File: config.mk
export PLATFORM = asap7
export DESIGN_NAME = rv_writeback
export DESIGN_NICKNAME = d
export VERILOG_FILES = /design/src/rtl/rv_writeback_pkg.sv /design/src/rtl/rv_writeback_load_align.sv /design/src/rtl/rv_writeback.sv
export SDC_FILE = /design/constraint.sdc
export NUM_CORES = 1
export LEC_CHECK = 0
export ABC_AREA = 1
export ABC_CLOCK_PERIOD_IN_PS = 340
export BUFFER_PORTS_ARGS = -buffer_cell BUFx4_ASAP7_75t_R
export CAP_MARGIN = 5
export CORE_MARGIN = 1
export CORE_UTILIZATION = 45
export CORNER = TC
export DETAILED_ROUTE_END_ITERATION = 8
export GPL_ROUTABILITY_DRIVEN = 0
export PLACE_DENSITY = 0.79
export SKIP_CTS_REPAIR_TIMING = 1
export SLEW_MARGIN = 20
export SYNTH_ARGS = -nofsm -noshare
export SYNTH_HDL_FRONTEND = slang
export SYNTH_HIERARCHICAL = 1
export SYNTH_MINIMUM_KEEP_SIZE = 0
export SYNTH_SLANG_ARGS = --single-unit
export TNS_END_PERCENT = 30
File: constraint.sdc
# times in ps, capacitances in fF
create_clock -name clk_i -period 340 [get_ports clk_i]
set_clock_uncertainty 20 [all_clocks]
set_input_delay 68 -clock clk_i [delete_from_list [all_inputs] [get_ports clk_i]]
set_output_delay 68 -clock clk_i [all_outputs]
set_load 2 [all_outputs]
File: src/rtl/rv_writeback_pkg.sv
`default_nettype none
// +----------------------------------------------------------------------+
// | rv_writeback_pkg : load funct3 codes and writeback FSM state type    |
// | Revision: 1.0                                                        |
// +----------------------------------------------------------------------+
package rv_writeback_pkg;

   localparam logic [2:0] LDST_B  = 3'b000;
   localparam logic [2:0] LDST_H  = 3'b001;
   localparam logic [2:0] LDST_L  = 3'b010;
   localparam logic [2:0] LDST_BU = 3'b100;
   localparam logic [2:0] LDST_HU = 3'b101;

   typedef enum logic [1:0] {
      ST_IDLE      = 2'd0,
      ST_WAIT_LOAD = 2'd1,
      ST_HELD      = 2'd2
   } wb_state_t;

endpackage
`default_nettype wire

File: src/rtl/rv_writeback_load_align.sv
`default_nettype none
// +----------------------------------------------------------------------+
// | rv_writeback_load_align : byte/half/word select and extension        |
// | Revision: 1.0                                                        |
// +----------------------------------------------------------------------+
module rv_writeback_load_align
   import rv_writeback_pkg::*;
(
   input  logic [31:0] i_data,
   input  logic [1:0]  i_addr,
   input  logic [2:0]  i_fun,
   output logic [31:0] o_result
);

   logic [7:0]  w_byte;
   logic [15:0] w_half;

   always_comb begin
      w_byte = i_data[7:0];
      case (i_addr)
         2'd0:    w_byte = i_data[7:0];
         2'd1:    w_byte = i_data[15:8];
         2'd2:    w_byte = i_data[23:16];
         default: w_byte = i_data[31:24];
      endcase
      w_half = i_addr[1] ? i_data[31:16] : i_data[15:0];
   end

   // Reserved funct3 codes fall through to the raw word.
   always_comb begin
      o_result = i_data;
      case (i_fun)
         LDST_B:  o_result = {{24{w_byte[7]}}, w_byte};
         LDST_BU: o_result = {24'h0, w_byte};
         LDST_H:  o_result = {{16{w_half[15]}}, w_half};
         LDST_HU: o_result = {16'h0, w_half};
         LDST_L:  o_result = i_data;
         default: o_result = i_data;
      endcase
   end

endmodule
`default_nettype wire

File: src/rtl/rv_writeback.sv
`default_nettype none
// +----------------------------------------------------------------------+
// | rv_writeback : load completion, stall and single-commit RF write     |
// | Revision: 1.0                                                        |
// +----------------------------------------------------------------------+
module rv_writeback
   import rv_writeback_pkg::*;
#(
   parameter int g_load_timeout = 255
)(
   input  logic        clk_i,
   input  logic        rst_n_i,
   input  logic        x_stall_i,
   input  logic [4:0]  w_rd_i,
   input  logic [31:0] w_rd_value_i,
   input  logic        w_rd_write_i,
   input  logic        w_load_i,
   input  logic [2:0]  w_fun_i,
   input  logic [31:0] w_dm_addr_i,
   input  logic [31:0] dm_data_l_i,
   input  logic        dm_load_done_i,
   output logic        w_stall_req_o,
   output logic [4:0]  rf_rd_o,
   output logic [31:0] rf_rd_value_o,
   output logic        rf_rd_write_o,
   output logic        w_load_error_o
);

   localparam int c_cnt_w_raw = $clog2(g_load_timeout + 1);
   localparam int c_cnt_w     = (c_cnt_w_raw < 1) ? 1 : c_cnt_w_raw;
   localparam logic [c_cnt_w-1:0] c_tmo_last =
      c_cnt_w'((g_load_timeout == 0) ? 0 : g_load_timeout - 1);

   wb_state_t          r_state;
   wb_state_t          w_state_nxt;
   logic [c_cnt_w-1:0] r_cnt;
   logic [4:0]         r_rf_rd;
   logic [31:0]        r_rf_value;
   logic               r_rf_write;
   logic               r_load_error;

   logic [31:0]        w_aligned;
   logic               w_timeout;
   logic               w_commit;
   logic [31:0]        w_commit_val;
   logic               w_err_set;
   logic               w_cnt_clr;
   logic               w_cnt_inc;
   logic               w_stall_req;
   logic               w_unused_addr;

   assign w_unused_addr = ^w_dm_addr_i[31:2];

   rv_writeback_load_align u_align (
      .i_data   (dm_data_l_i),
      .i_addr   (w_dm_addr_i[1:0]),
      .i_fun    (w_fun_i),
      .o_result (w_aligned)
   );

   assign w_timeout = (g_load_timeout != 0) && (r_cnt == c_tmo_last) && !dm_load_done_i;

   always_comb begin
      w_state_nxt  = r_state;
      w_commit     = 1'b0;
      w_commit_val = w_rd_value_i;
      w_err_set    = 1'b0;
      w_cnt_clr    = 1'b0;
      w_cnt_inc    = 1'b0;
      w_stall_req  = 1'b0;
      case (r_state)
         ST_IDLE: begin
            if (w_load_i && !dm_load_done_i) begin
               w_stall_req = 1'b1;
               w_cnt_clr   = 1'b1;
               w_state_nxt = ST_WAIT_LOAD;
            end else begin
               w_commit     = w_rd_write_i;
               w_commit_val = w_load_i ? w_aligned : w_rd_value_i;
               w_state_nxt  = x_stall_i ? ST_HELD : ST_IDLE;
            end
         end
         ST_WAIT_LOAD: begin
            w_cnt_inc = 1'b1;
            if (dm_load_done_i) begin
               w_commit     = w_rd_write_i;
               w_commit_val = w_aligned;
               w_state_nxt  = x_stall_i ? ST_HELD : ST_IDLE;
            end else if (w_timeout) begin
               w_commit     = w_rd_write_i;
               w_commit_val = 32'h0;
               w_err_set    = 1'b1;
               w_state_nxt  = x_stall_i ? ST_HELD : ST_IDLE;
            end else begin
               w_stall_req = 1'b1;
            end
         end
         ST_HELD: begin
            // Instruction already committed; wait for upstream to advance.
            if (!x_stall_i)
               w_state_nxt = ST_IDLE;
         end
         default: w_state_nxt = ST_IDLE;
      endcase
   end

   always_ff @(posedge clk_i or negedge rst_n_i) begin
      if (!rst_n_i) begin
         r_state      <= ST_IDLE;
         r_cnt        <= '0;
         r_rf_rd      <= 5'd0;
         r_rf_value   <= 32'h0;
         r_rf_write   <= 1'b0;
         r_load_error <= 1'b0;
      end else begin
         r_state    <= w_state_nxt;
         r_rf_write <= w_commit;
         if (w_commit) begin
            r_rf_rd    <= w_rd_i;
            r_rf_value <= w_commit_val;
         end
         if (w_cnt_clr)
            r_cnt <= '0;
         else if (w_cnt_inc)
            r_cnt <= r_cnt + c_cnt_w'(1);
         if (w_err_set)
            r_load_error <= 1'b1;
      end
   end

   assign w_stall_req_o  = w_stall_req;
   assign rf_rd_o        = r_rf_rd;
   assign rf_rd_value_o  = r_rf_value;
   assign rf_rd_write_o  = r_rf_write;
   assign w_load_error_o = r_load_error;

endmodule
`default_nettype wire

==> results of run 1 <==
==> cell usage after synthesis, types with 2 or more instances <==
library cell	number	area (sq um)
DFFASRHQNx1	49	18.6
AOI211x1	2	0.350
NOR2x1	6	0.525
NAND2x2	9	1.31
BUFx6f	8	1.17
AOI21x1	80	9.33
BUFx5	3	0.350
AND3x1	7	0.612
OAI21x1	76	8.86
BUFx12f	7	1.84
NAND2x1	47	4.11
OAI22x1	3	0.437
OR3x1	3	0.262
NOR3x1	2	0.321
INVx1	66	2.89
XOR2x2	3	0.481
AO22x1	3	0.394
AO21x1	20	1.75
BUFx8	2	0.350
AOI221x1	2	0.408
BUFx2	12	0.875
AND2x2	46	4.02
BUFx4f	4	0.467
NOR2x2	12	1.75
OA21x2	12	1.22
INVx2	6	0.350
NOR3x2	30	8.75
==> how the worst max path moves through the flow <==
stage                     cells after the start                end           start
after floorplan                               5      w_stall_req_o      r_state[0]
after global placement                       10  rf_rd_value_o[19]  w_dm_addr_i[1]
after detailed placement                     10  rf_rd_value_o[19]  w_dm_addr_i[1]
after CTS                                     5      w_stall_req_o      r_state[0]
after global routing                          5      w_stall_req_o        r_cnt[3]
final                                         5      w_stall_req_o        r_cnt[3]
==> cell type report <==
class                           instances  area (sq um)  area share, %
Tie cell                               49          2.14           2.39
Clock inverter                          2         0.160          0.179
Tap cell                               92          2.68           2.99
Multi-Input combinational cell        367          45.5           50.7
Clock buffer                            6         0.685          0.764
Sequential cell                        49          18.6           20.7
Timing Repair Buffer                  160          16.4           18.3
Inverter                               75          3.56           3.97
==> worst max-delay path, stage by stage, from the launching register on <==
cell and delay, ps:
DFFASRHQNx1 75, NOR2x1 28, AND2x4 26, AOI21x1 14, AO21x1 26, BUFx4f 20
==> per-layer routing <==
layer  global-route usage, %  wire length, um  up-vias
M1                         -                -     2008
M2                      20.6              561     2831
M3                      17.7              738      305
M4                      2.02              137       59
M5                      2.61               65        0
M6                         0                0        0
M7                         0                0        -
==> cell families after synthesis <==
family | share of synthesized area (%)
AO/OA/AOI/OAI | 31.5
AND/OR/NAND/NOR | 30.3
XOR/XNOR | 0.661
flip-flops | 25.5
buffers and inverters | 11.9
other | 0.0601
==> metrics by stage <==
| stage | std cells | setup slack, ps | hold slack [ps] |
|---|---|---|---|
| after detailed placement | 777 | 0.178 | 36.3 |
| after global placement | 777 | 3.14 | 36.3 |
| after global routing | 800 | -3.56 | 4.29 |
| after CTS | 785 | -29.5 | 6.72 |
| final | 800 | 3.56 | 2.12 |
| after floorplan | 577 | 24.0 | 26.8 |
==> sequential cells by signal (all words and copies together), names as in the netlist <==
signal / flops
w_load_error_o: 1
rf_rd_write_o: 1
r_state: 2
rf_rd_o: 5
r_cnt: 8
rf_rd_value_o: 32
==> where the power goes <==
part	internal, uW	switching (uW)
clock	39.3	57.3
combinational	248	314
sequential	246	21.8
total	534	393
==> flow_summary.toml, run 1 <==
[sta]
max_freq_mhz = 2970
min_period_over_period_pct = 99.0
drv_slew = 0
setup_viol_count_final = 0
maxSlewHeadroom_pct = 56.9
fin_crit_ps = 336
rsz0062_at_grt = "yes"
setup-tns-final_ps = 0
tightest_slew_ps = 138
hold_violations = 0

[finish]
nets = 817
layout_common_cells = "123 x BUFx4, 80 x AOI21x1, 76 x OAI21x1, 65 x INVx1"
layout_commonest_cell = "BUFx4"
post-route-util_pct = 57.2
design_area_sq_um = 89.7
drive_gt1_share_pct = 41.4
diodes = 0
area_growth_pct = 23.3
fill_cells = 780

[worst_setup_path]
worstReg2RegStart = "r_state[1]"
cp_data_required_time_ps = 252
startpoint_type = "flop"
r2r_setup_slack_ps = 16
end_kind = "output pin"
worstSetupPathType = "reg2out"
rr_worst_depth = 7
cp.arrival_ps = 248
crit_fanout = 3
r2r_end = "rf_rd_o[0]"

[cts]
cts_max_path_buffers = 2
numCtsBuffers = 5
cts_root_buf = "BUFx4"
cts_tree = "done"
h-tree-depth = 2
clkLatencyLatePin_ps = 59
cts.sinks = 49
clk_pin_slew_worst_paths_ps = 29

[global_route]
grt_pass1_vias = 5067
grt_usage_pct = 8.83
grt_max_degree = 50
grt_overflow = 0
grt_pass1_wl_mm = 2.47

[pwr]
finalPower_uw = 926
ir_worst_vdd_uv = 2850
power.density_nw_per_um2 = 10300
p_leak_uw = 0.0680

[job]
maxCapViolCount = 0

[route]
avgRoutedWirePerCell_um = 1.88
drt_iter0_drc = 41
totalWireLength_mm = 1.50
firstDrtPassIters = 3
viasPerCell = 6.50
drc = 0
vias = 5203
postRouteAntennaNets = 0

[logic_synthesis]
ys_seq_area_share_pct = 25.5
ys.flop_type = "DFFASRHQNx1"
syn_inst = 529
ys_warn_count = 33
netlist_area_sq_um = 72.7
avgSynthCellArea_sq_um = 0.138
synth_cell_types = 36
async_reset_ff_share_pct = 100
synth-seq-cells = 49

[min_path]
min_path_type = "in2async"

[placement]
place_area_sq_um = 87.4
numPortBuffers = 119
place_hpwl_mm = 1.24

[outcome]
status = "completed"

[floorplan]
die_w_um = 14.7
fp.dieArea_sq_um = 216
die_y_um = 14.7
rows = 46
start_util_pct = 46.3
core_sq_um = 157
pin_count = 150
Note: power is estimated with default switching activity, not from simulation.
==> run 2: changes to the inputs <==
- PLACE_DENSITY: 0.79 -> 0.81
- SYNTH_HIERARCHICAL: 1 -> unset
- SYNTH_MINIMUM_KEEP_SIZE: 0 -> unset
==> run 2 against run 1 <==
Against the previous run: wire length is 15% lower; clock-buffer cell count stayed put; hold slack improved by 2.8 ps; setup slack improved by 5.6 ps; global-route usage is 0.50 points higher; critical endpoint unchanged; die area fell by 21%; clock power fell by 5.1%; design area down 19%; sequential share of layout area is 4.8 points higher; cell count fell by 13%; sequential power shrank 16%; maximum frequency increased by 1.7%.
==> flow_summary.toml, run 2 <==
[route]
drt_iter0_drc = 97
wl_m3_um = 597
totalWireLength_mm = 1.28
drc = 0
vias = 4488
viasPerCell = 6.44
drt-m2-wl_um = 439
avgRoutedWirePerCell_um = 1.83
postRouteAntennaNets = 0
wl_m4_um = 151
firstDrtPassIters = 4

[finish]
layout_common_cells = "123 x BUFx4, 72 x AOI21x1, 65 x INVx1, 59 x AND2x2"
fill_cells = 627
largest_register_ffs = 32
nets = 728
layout_commonest_cell = "BUFx4"
final_cell_count_no_fill = 697
post-route-util_pct = 61.0
drive_gt1_share_pct = 37.8
area_growth_pct = 31.6
diodes = 0

[logic_synthesis]
yosys.cell_count.top_type = "AOI21x1"
ys_seq_area_share_pct = 33.5
async_reset_ff_share_pct = 100
synth_commonest_cells = "72 x AOI21x1, 67 x INVx1, 59 x AND2x2"
synth_area_leaders = "DFFASRHQNx1 34%, AOI21x1 15%, AND2x2 9.3%"
ys.flop_type = "DFFASRHQNx1"
synth-seq-cells = 49
synth_top_area_share_pct = 33.5
netlist_area_sq_um = 55.4
synth_cell_types = 28
avgSynthCellArea_sq_um = 0.125
synth_top_area_cell = "DFFASRHQNx1"
ys_warn_count = 1
syn_inst = 443

[floorplan]
pin_count = 150
die_w_um = 13.1
fp.dieArea_sq_um = 172
rows = 40
core_sq_um = 120
die_y_um = 13.1
start_util_pct = 46.4

[worst_setup_path]
crit_buf_inv = 2
crit_fanout = 3
critPathSlowestCell = "DFFASRHQNx1"
cp_cell_sequence = "INVx2 -> NOR2x1 -> NAND2x1 -> OAI21x1 -> OAI22x1 -> BUFx4f"
end_kind = "output pin"
cp_data_required_time_ps = 252
r2r_setup_slack_ps = 19
worstReg2RegStart = "r_cnt[0]"
worstSetupPathType = "reg2out"
startpoint_type = "flop"
critical_path.startpoint = "r_cnt[0]"
cpPeakStageDelay_ps = 74
path_delay_family = "flip-flops"
rr_worst_depth = 10
cp.arrival_ps = 243
r2r_end = "rf_rd_value_o[3]"

[sta]
hold_violations = 0
maxSlewHeadroom_pct = 61.0
min_period_over_period_pct = 97.3
fin_crit_ps = 331
drv_slew = 0
setup_viol_count_final = 0
max_freq_mhz = 3020
tightest_slew_ps = 125

[cts]
cts_max_path_buffers = 2
cts.sinks = 49
cts_root_buf = "BUFx4"
clk_pin_slew_worst_paths_ps = 27
numCtsBuffers = 5
clkLatencyLatePin_ps = 58
h-tree-depth = 2
cts_tree = "done"

[global_route]
grt_usage_pct = 9.32
grt_pass1_vias = 4302
grt_overflow = 0
grt_pass1_wl_mm = 2.02
grt_max_degree = 50

[pwr]
switchingPower_uw = 225
p_comb_share_pct = 49.1
ir_worst_vdd_uv = 4270
p_seq_share_pct = 36.1
p_leak_uw = 0.0545
intPower_uw = 396
p_clk_share_pct = 14.7
power.density_nw_per_um2 = 8520
sw_frac_of_total_pct = 36.2

[placement]
place_hpwl_mm = 1.04
dp_cells = 682
numPortBuffers = 119

[job]
maxCapViolCount = 0

[min_path]
min_path_type = "in2async"

[outcome]
status = "completed"
==> run 2: cell count changes after synthesis, sizes merged, moves of 9 or more <==
cell	previous run	this run
AND2	47	59
AOI22	1	10
BUF	37	23
NAND2	56	42
NOR3	32	0
OAI21	76	41
==> run 2: layout make-up <==
class	instances	area (sq um)	area share, %
Timing Repair Buffer	143	14.4	19.7
Multi-Input combinational cell	299	31.6	43.3
Tie cell	49	2.14	2.94
Clock buffer	6	0.714	0.980
Tap cell	80	2.33	3.20
Inverter	71	3.22	4.42
Sequential cell	49	18.6	25.5
==> run 2: logic make-up (layout without fill, tap and decap cells) <==
logic type                after synthesis  after routing  share of synthesized area [%]
AOI/OAI and AO/OA                     165            165                           34.2
xor gates and xnor gates                2              2                          0.579
buffers and inverters                  94            220                           9.47
DFF                                    49             49                           33.5
other                                   1             49                         0.0789
and+or+nand+nor                       132            132                           22.1
==> run 2: power groups by stage <==
stage	clock [uW]	sequential, uW	combinational [uW]
3_5_place_dp	0	230	299
3_3_place_gp	0	229	296
4_1_cts	92.6	226	299
6_report	91.7	225	305
2_1_floorplan	0	225	192
5_1_grt	97.5	227	321
==> run 2: worst max path at each step <==
stage / endpoint / slack (ps) / depth (start not counted)
after floorplan: rf_rd_value_o[12] / 48 / 9
after global placement: rf_rd_value_o[21] / 12 / 8
after detailed placement: rf_rd_value_o[17] / 9 / 8
after CTS: w_stall_req_o / -20 / 4
after global routing: w_stall_req_o / -1 / 6
final: w_stall_req_o / 9 / 6
==> run 2: metrics by stage <==
| step | hold slack (ps) | cell area [sq um] | TNS (ps) | power [uW] | setup WS, ps |
|---|---|---|---|---|---|
| floorplan | 26.8 | 57.5 | 0 | 418 | 48.3 |
| global placement | 42.9 | 71.4 | 0 | 525 | 11.6 |
| detailed placement | 43.8 | 71.4 | 0 | 529 | 9.33 |
| CTS | 8.48 | 72.1 | -19.8 | 618 | -19.8 |
| global route | 8.02 | 72.9 | -1.43 | 646 | -1.43 |
| finish | 4.96 | 72.9 | 0 | 622 | 9.19 |
==> run 2: per-layer routing <==
metal | GRT usage [%] | part of all wire (%)
M2 | 20.7 | 34
M4 | 3.44 | 12
M5 | 4.35 | 6.9
M3 | 17.7 | 47
M7 | 0 | 0
M6 | 0 | 0
==> run 3: changes to the inputs <==
- PLACE_DENSITY: 0.81 -> 0.7
==> run 3 against run 2 <==
Against the previous run: maximum frequency shrank 2.1%; setup slack lost 7.2 ps; cell count grew 0.57%; sequential power is essentially flat; clock-buffer cell count grew 1; power grew 1.8%; hold slack lost 0.85 ps; sequential share of layout area shrank 0.14 points; register-to-register slack gained 7 ps; global-route usage grew 0.19 points; non-clock buffer count grew 2; via count shrank 0.25%; critical endpoint unchanged; largest power group unchanged.
==> flow_summary.toml, run 3 (synthesis results as in run 2) <==
[outcome]
status = "completed"

[sta]
setup_viol_count_final = 0
hold_violations = 0
maxSlewHeadroom_pct = 61.7
drv_slew = 0
tightest_slew_ps = 123
min_period_over_period_pct = 99.4
fin_crit_ps = 338
rsz0062_at_grt = "yes"
max_freq_mhz = 2960

[route]
drt_iter0_drc = 67
firstDrtPassIters = 3
postRouteAntennaNets = 0
totalWireLength_mm = 1.29
avgRoutedWirePerCell_um = 1.85
viasPerCell = 6.39
vias = 4477
drc = 0

[worst_setup_path]
cp_cell_sequence = "INVx2 -> NOR2x1 -> NAND2x1 -> OAI21x1 -> OAI22x1 -> BUFx4f"
crit_buf_inv = 2
startpoint_type = "flop"
cpPeakStageDelay_ps = 76
cp.arrival_ps = 250
r2r_setup_slack_ps = 26
critPathSlowestCell = "DFFASRHQNx1"
path_delay_family = "flip-flops"
end_kind = "output pin"
cp_data_required_time_ps = 252
worstSetupPathType = "reg2out"
crit_fanout = 3

[finish]
largest_register_ffs = 32
design_area_sq_um = 73.3
post-route-util_pct = 61.3
diodes = 0
layout_commonest_cell = "BUFx4"
area_growth_pct = 32.3
nets = 730
drive_gt1_share_pct = 38.0
layout_common_cells = "123 x BUFx4, 72 x AOI21x1, 66 x INVx1, 59 x AND2x2"

[pwr]
ir_worst_vdd_uv = 5260
power.density_nw_per_um2 = 8630
p_leak_uw = 0.0553

[global_route]
grt_usage_pct = 9.51
grt_pass1_vias = 4333
grt_pass1_wl_mm = 2.07
grt_overflow = 0
grt_max_degree = 50

[floorplan]
die_w_um = 13.1
fp.dieArea_sq_um = 172
core_sq_um = 120
die_y_um = 13.1
rows = 40
start_util_pct = 46.4
pin_count = 150

[cts]
clkLatencyLatePin_ps = 60
cts_root_buf = "BUFx4"
cts.sinks = 49
cts_tree = "done"
numCtsBuffers = 5
cts_max_path_buffers = 2
h-tree-depth = 2
clk_pin_slew_worst_paths_ps = 29

[placement]
numPortBuffers = 119
place_hpwl_mm = 1.06
place_area_sq_um = 71.3

[job]
maxCapViolCount = 0

[min_path]
min_path_type = "in2async"
run 3: cell types whose count changed in the layout (fill, tap and decap cells not counted):
cell / delta
BUFx3: +1
BUFx2: +1
INVx6: +1
INVx2: -1
BUFx6f: +1
INVx1: +1
run 3: final timing paths:
| check | from | endpoint | cells after the start |
|---|---|---|---|
| worst max register to register | r_cnt[0] | rf_rd_value_o[7] | 9 |
| max in group asynchronous | rst_n_i | rf_rd_o[1] | 1 |
| worst min-delay path | rst_n_i | rf_rd_value_o[7] | 1 |
| min in group clk_i | x_stall_i | r_state[1] | 3 |
| worst max-delay path | r_cnt[0] | w_stall_req_o | 6 |
| worst min register to register | r_cnt[6] | r_cnt[6] | 1 |
run 3: stage by stage:
stage / setup TNS (ps) / hold WS [ps] / power (uW) / cells / setup WS, ps
2_1_floorplan: 0 / 26.8 / 418 / 491 / 48.3
3_3_place_gp: 0 / 43.3 / 526 / 680 / 7.92
3_5_place_dp: 0 / 43.9 / 529 / 680 / 6.10
4_1_cts: -24.9 / 6.88 / 629 / 688 / -24.9
5_1_grt: -9.87 / 3.09 / 659 / 701 / -9.87
6_report: 0 / 4.12 / 633 / 701 / 1.97
run 3: layer usage:
metal	vias to the layer above	global-route usage, %	part of all wire (%)	wire [um]
M1	1741	-	-	-
M2	2402	22.8	38	490
M3	258	18.6	48	616
M4	76	2.44	9.9	128
M5	0	2.89	4.6	59
M6	0	0	0	0
M7	-	0	0	0
run 3: cell type report:
class                           count  area [sq um]
Clock inverter                      1         0.117
Timing Repair Buffer              145          14.6
Multi-Input combinational cell    299          31.6
Tap cell                           80          2.33
Fill cell                         666          46.2
Tie cell                           49          2.14
Clock buffer                        7         0.787
Inverter                           71          3.21
Sequential cell                    49          18.6
run 3: power by group:
part | switching (uW) | total [uW] | internal [uW]
combinational | 148 | 307 | 159
clock | 57.0 | 101 | 44.1
sequential | 25.3 | 225 | 200
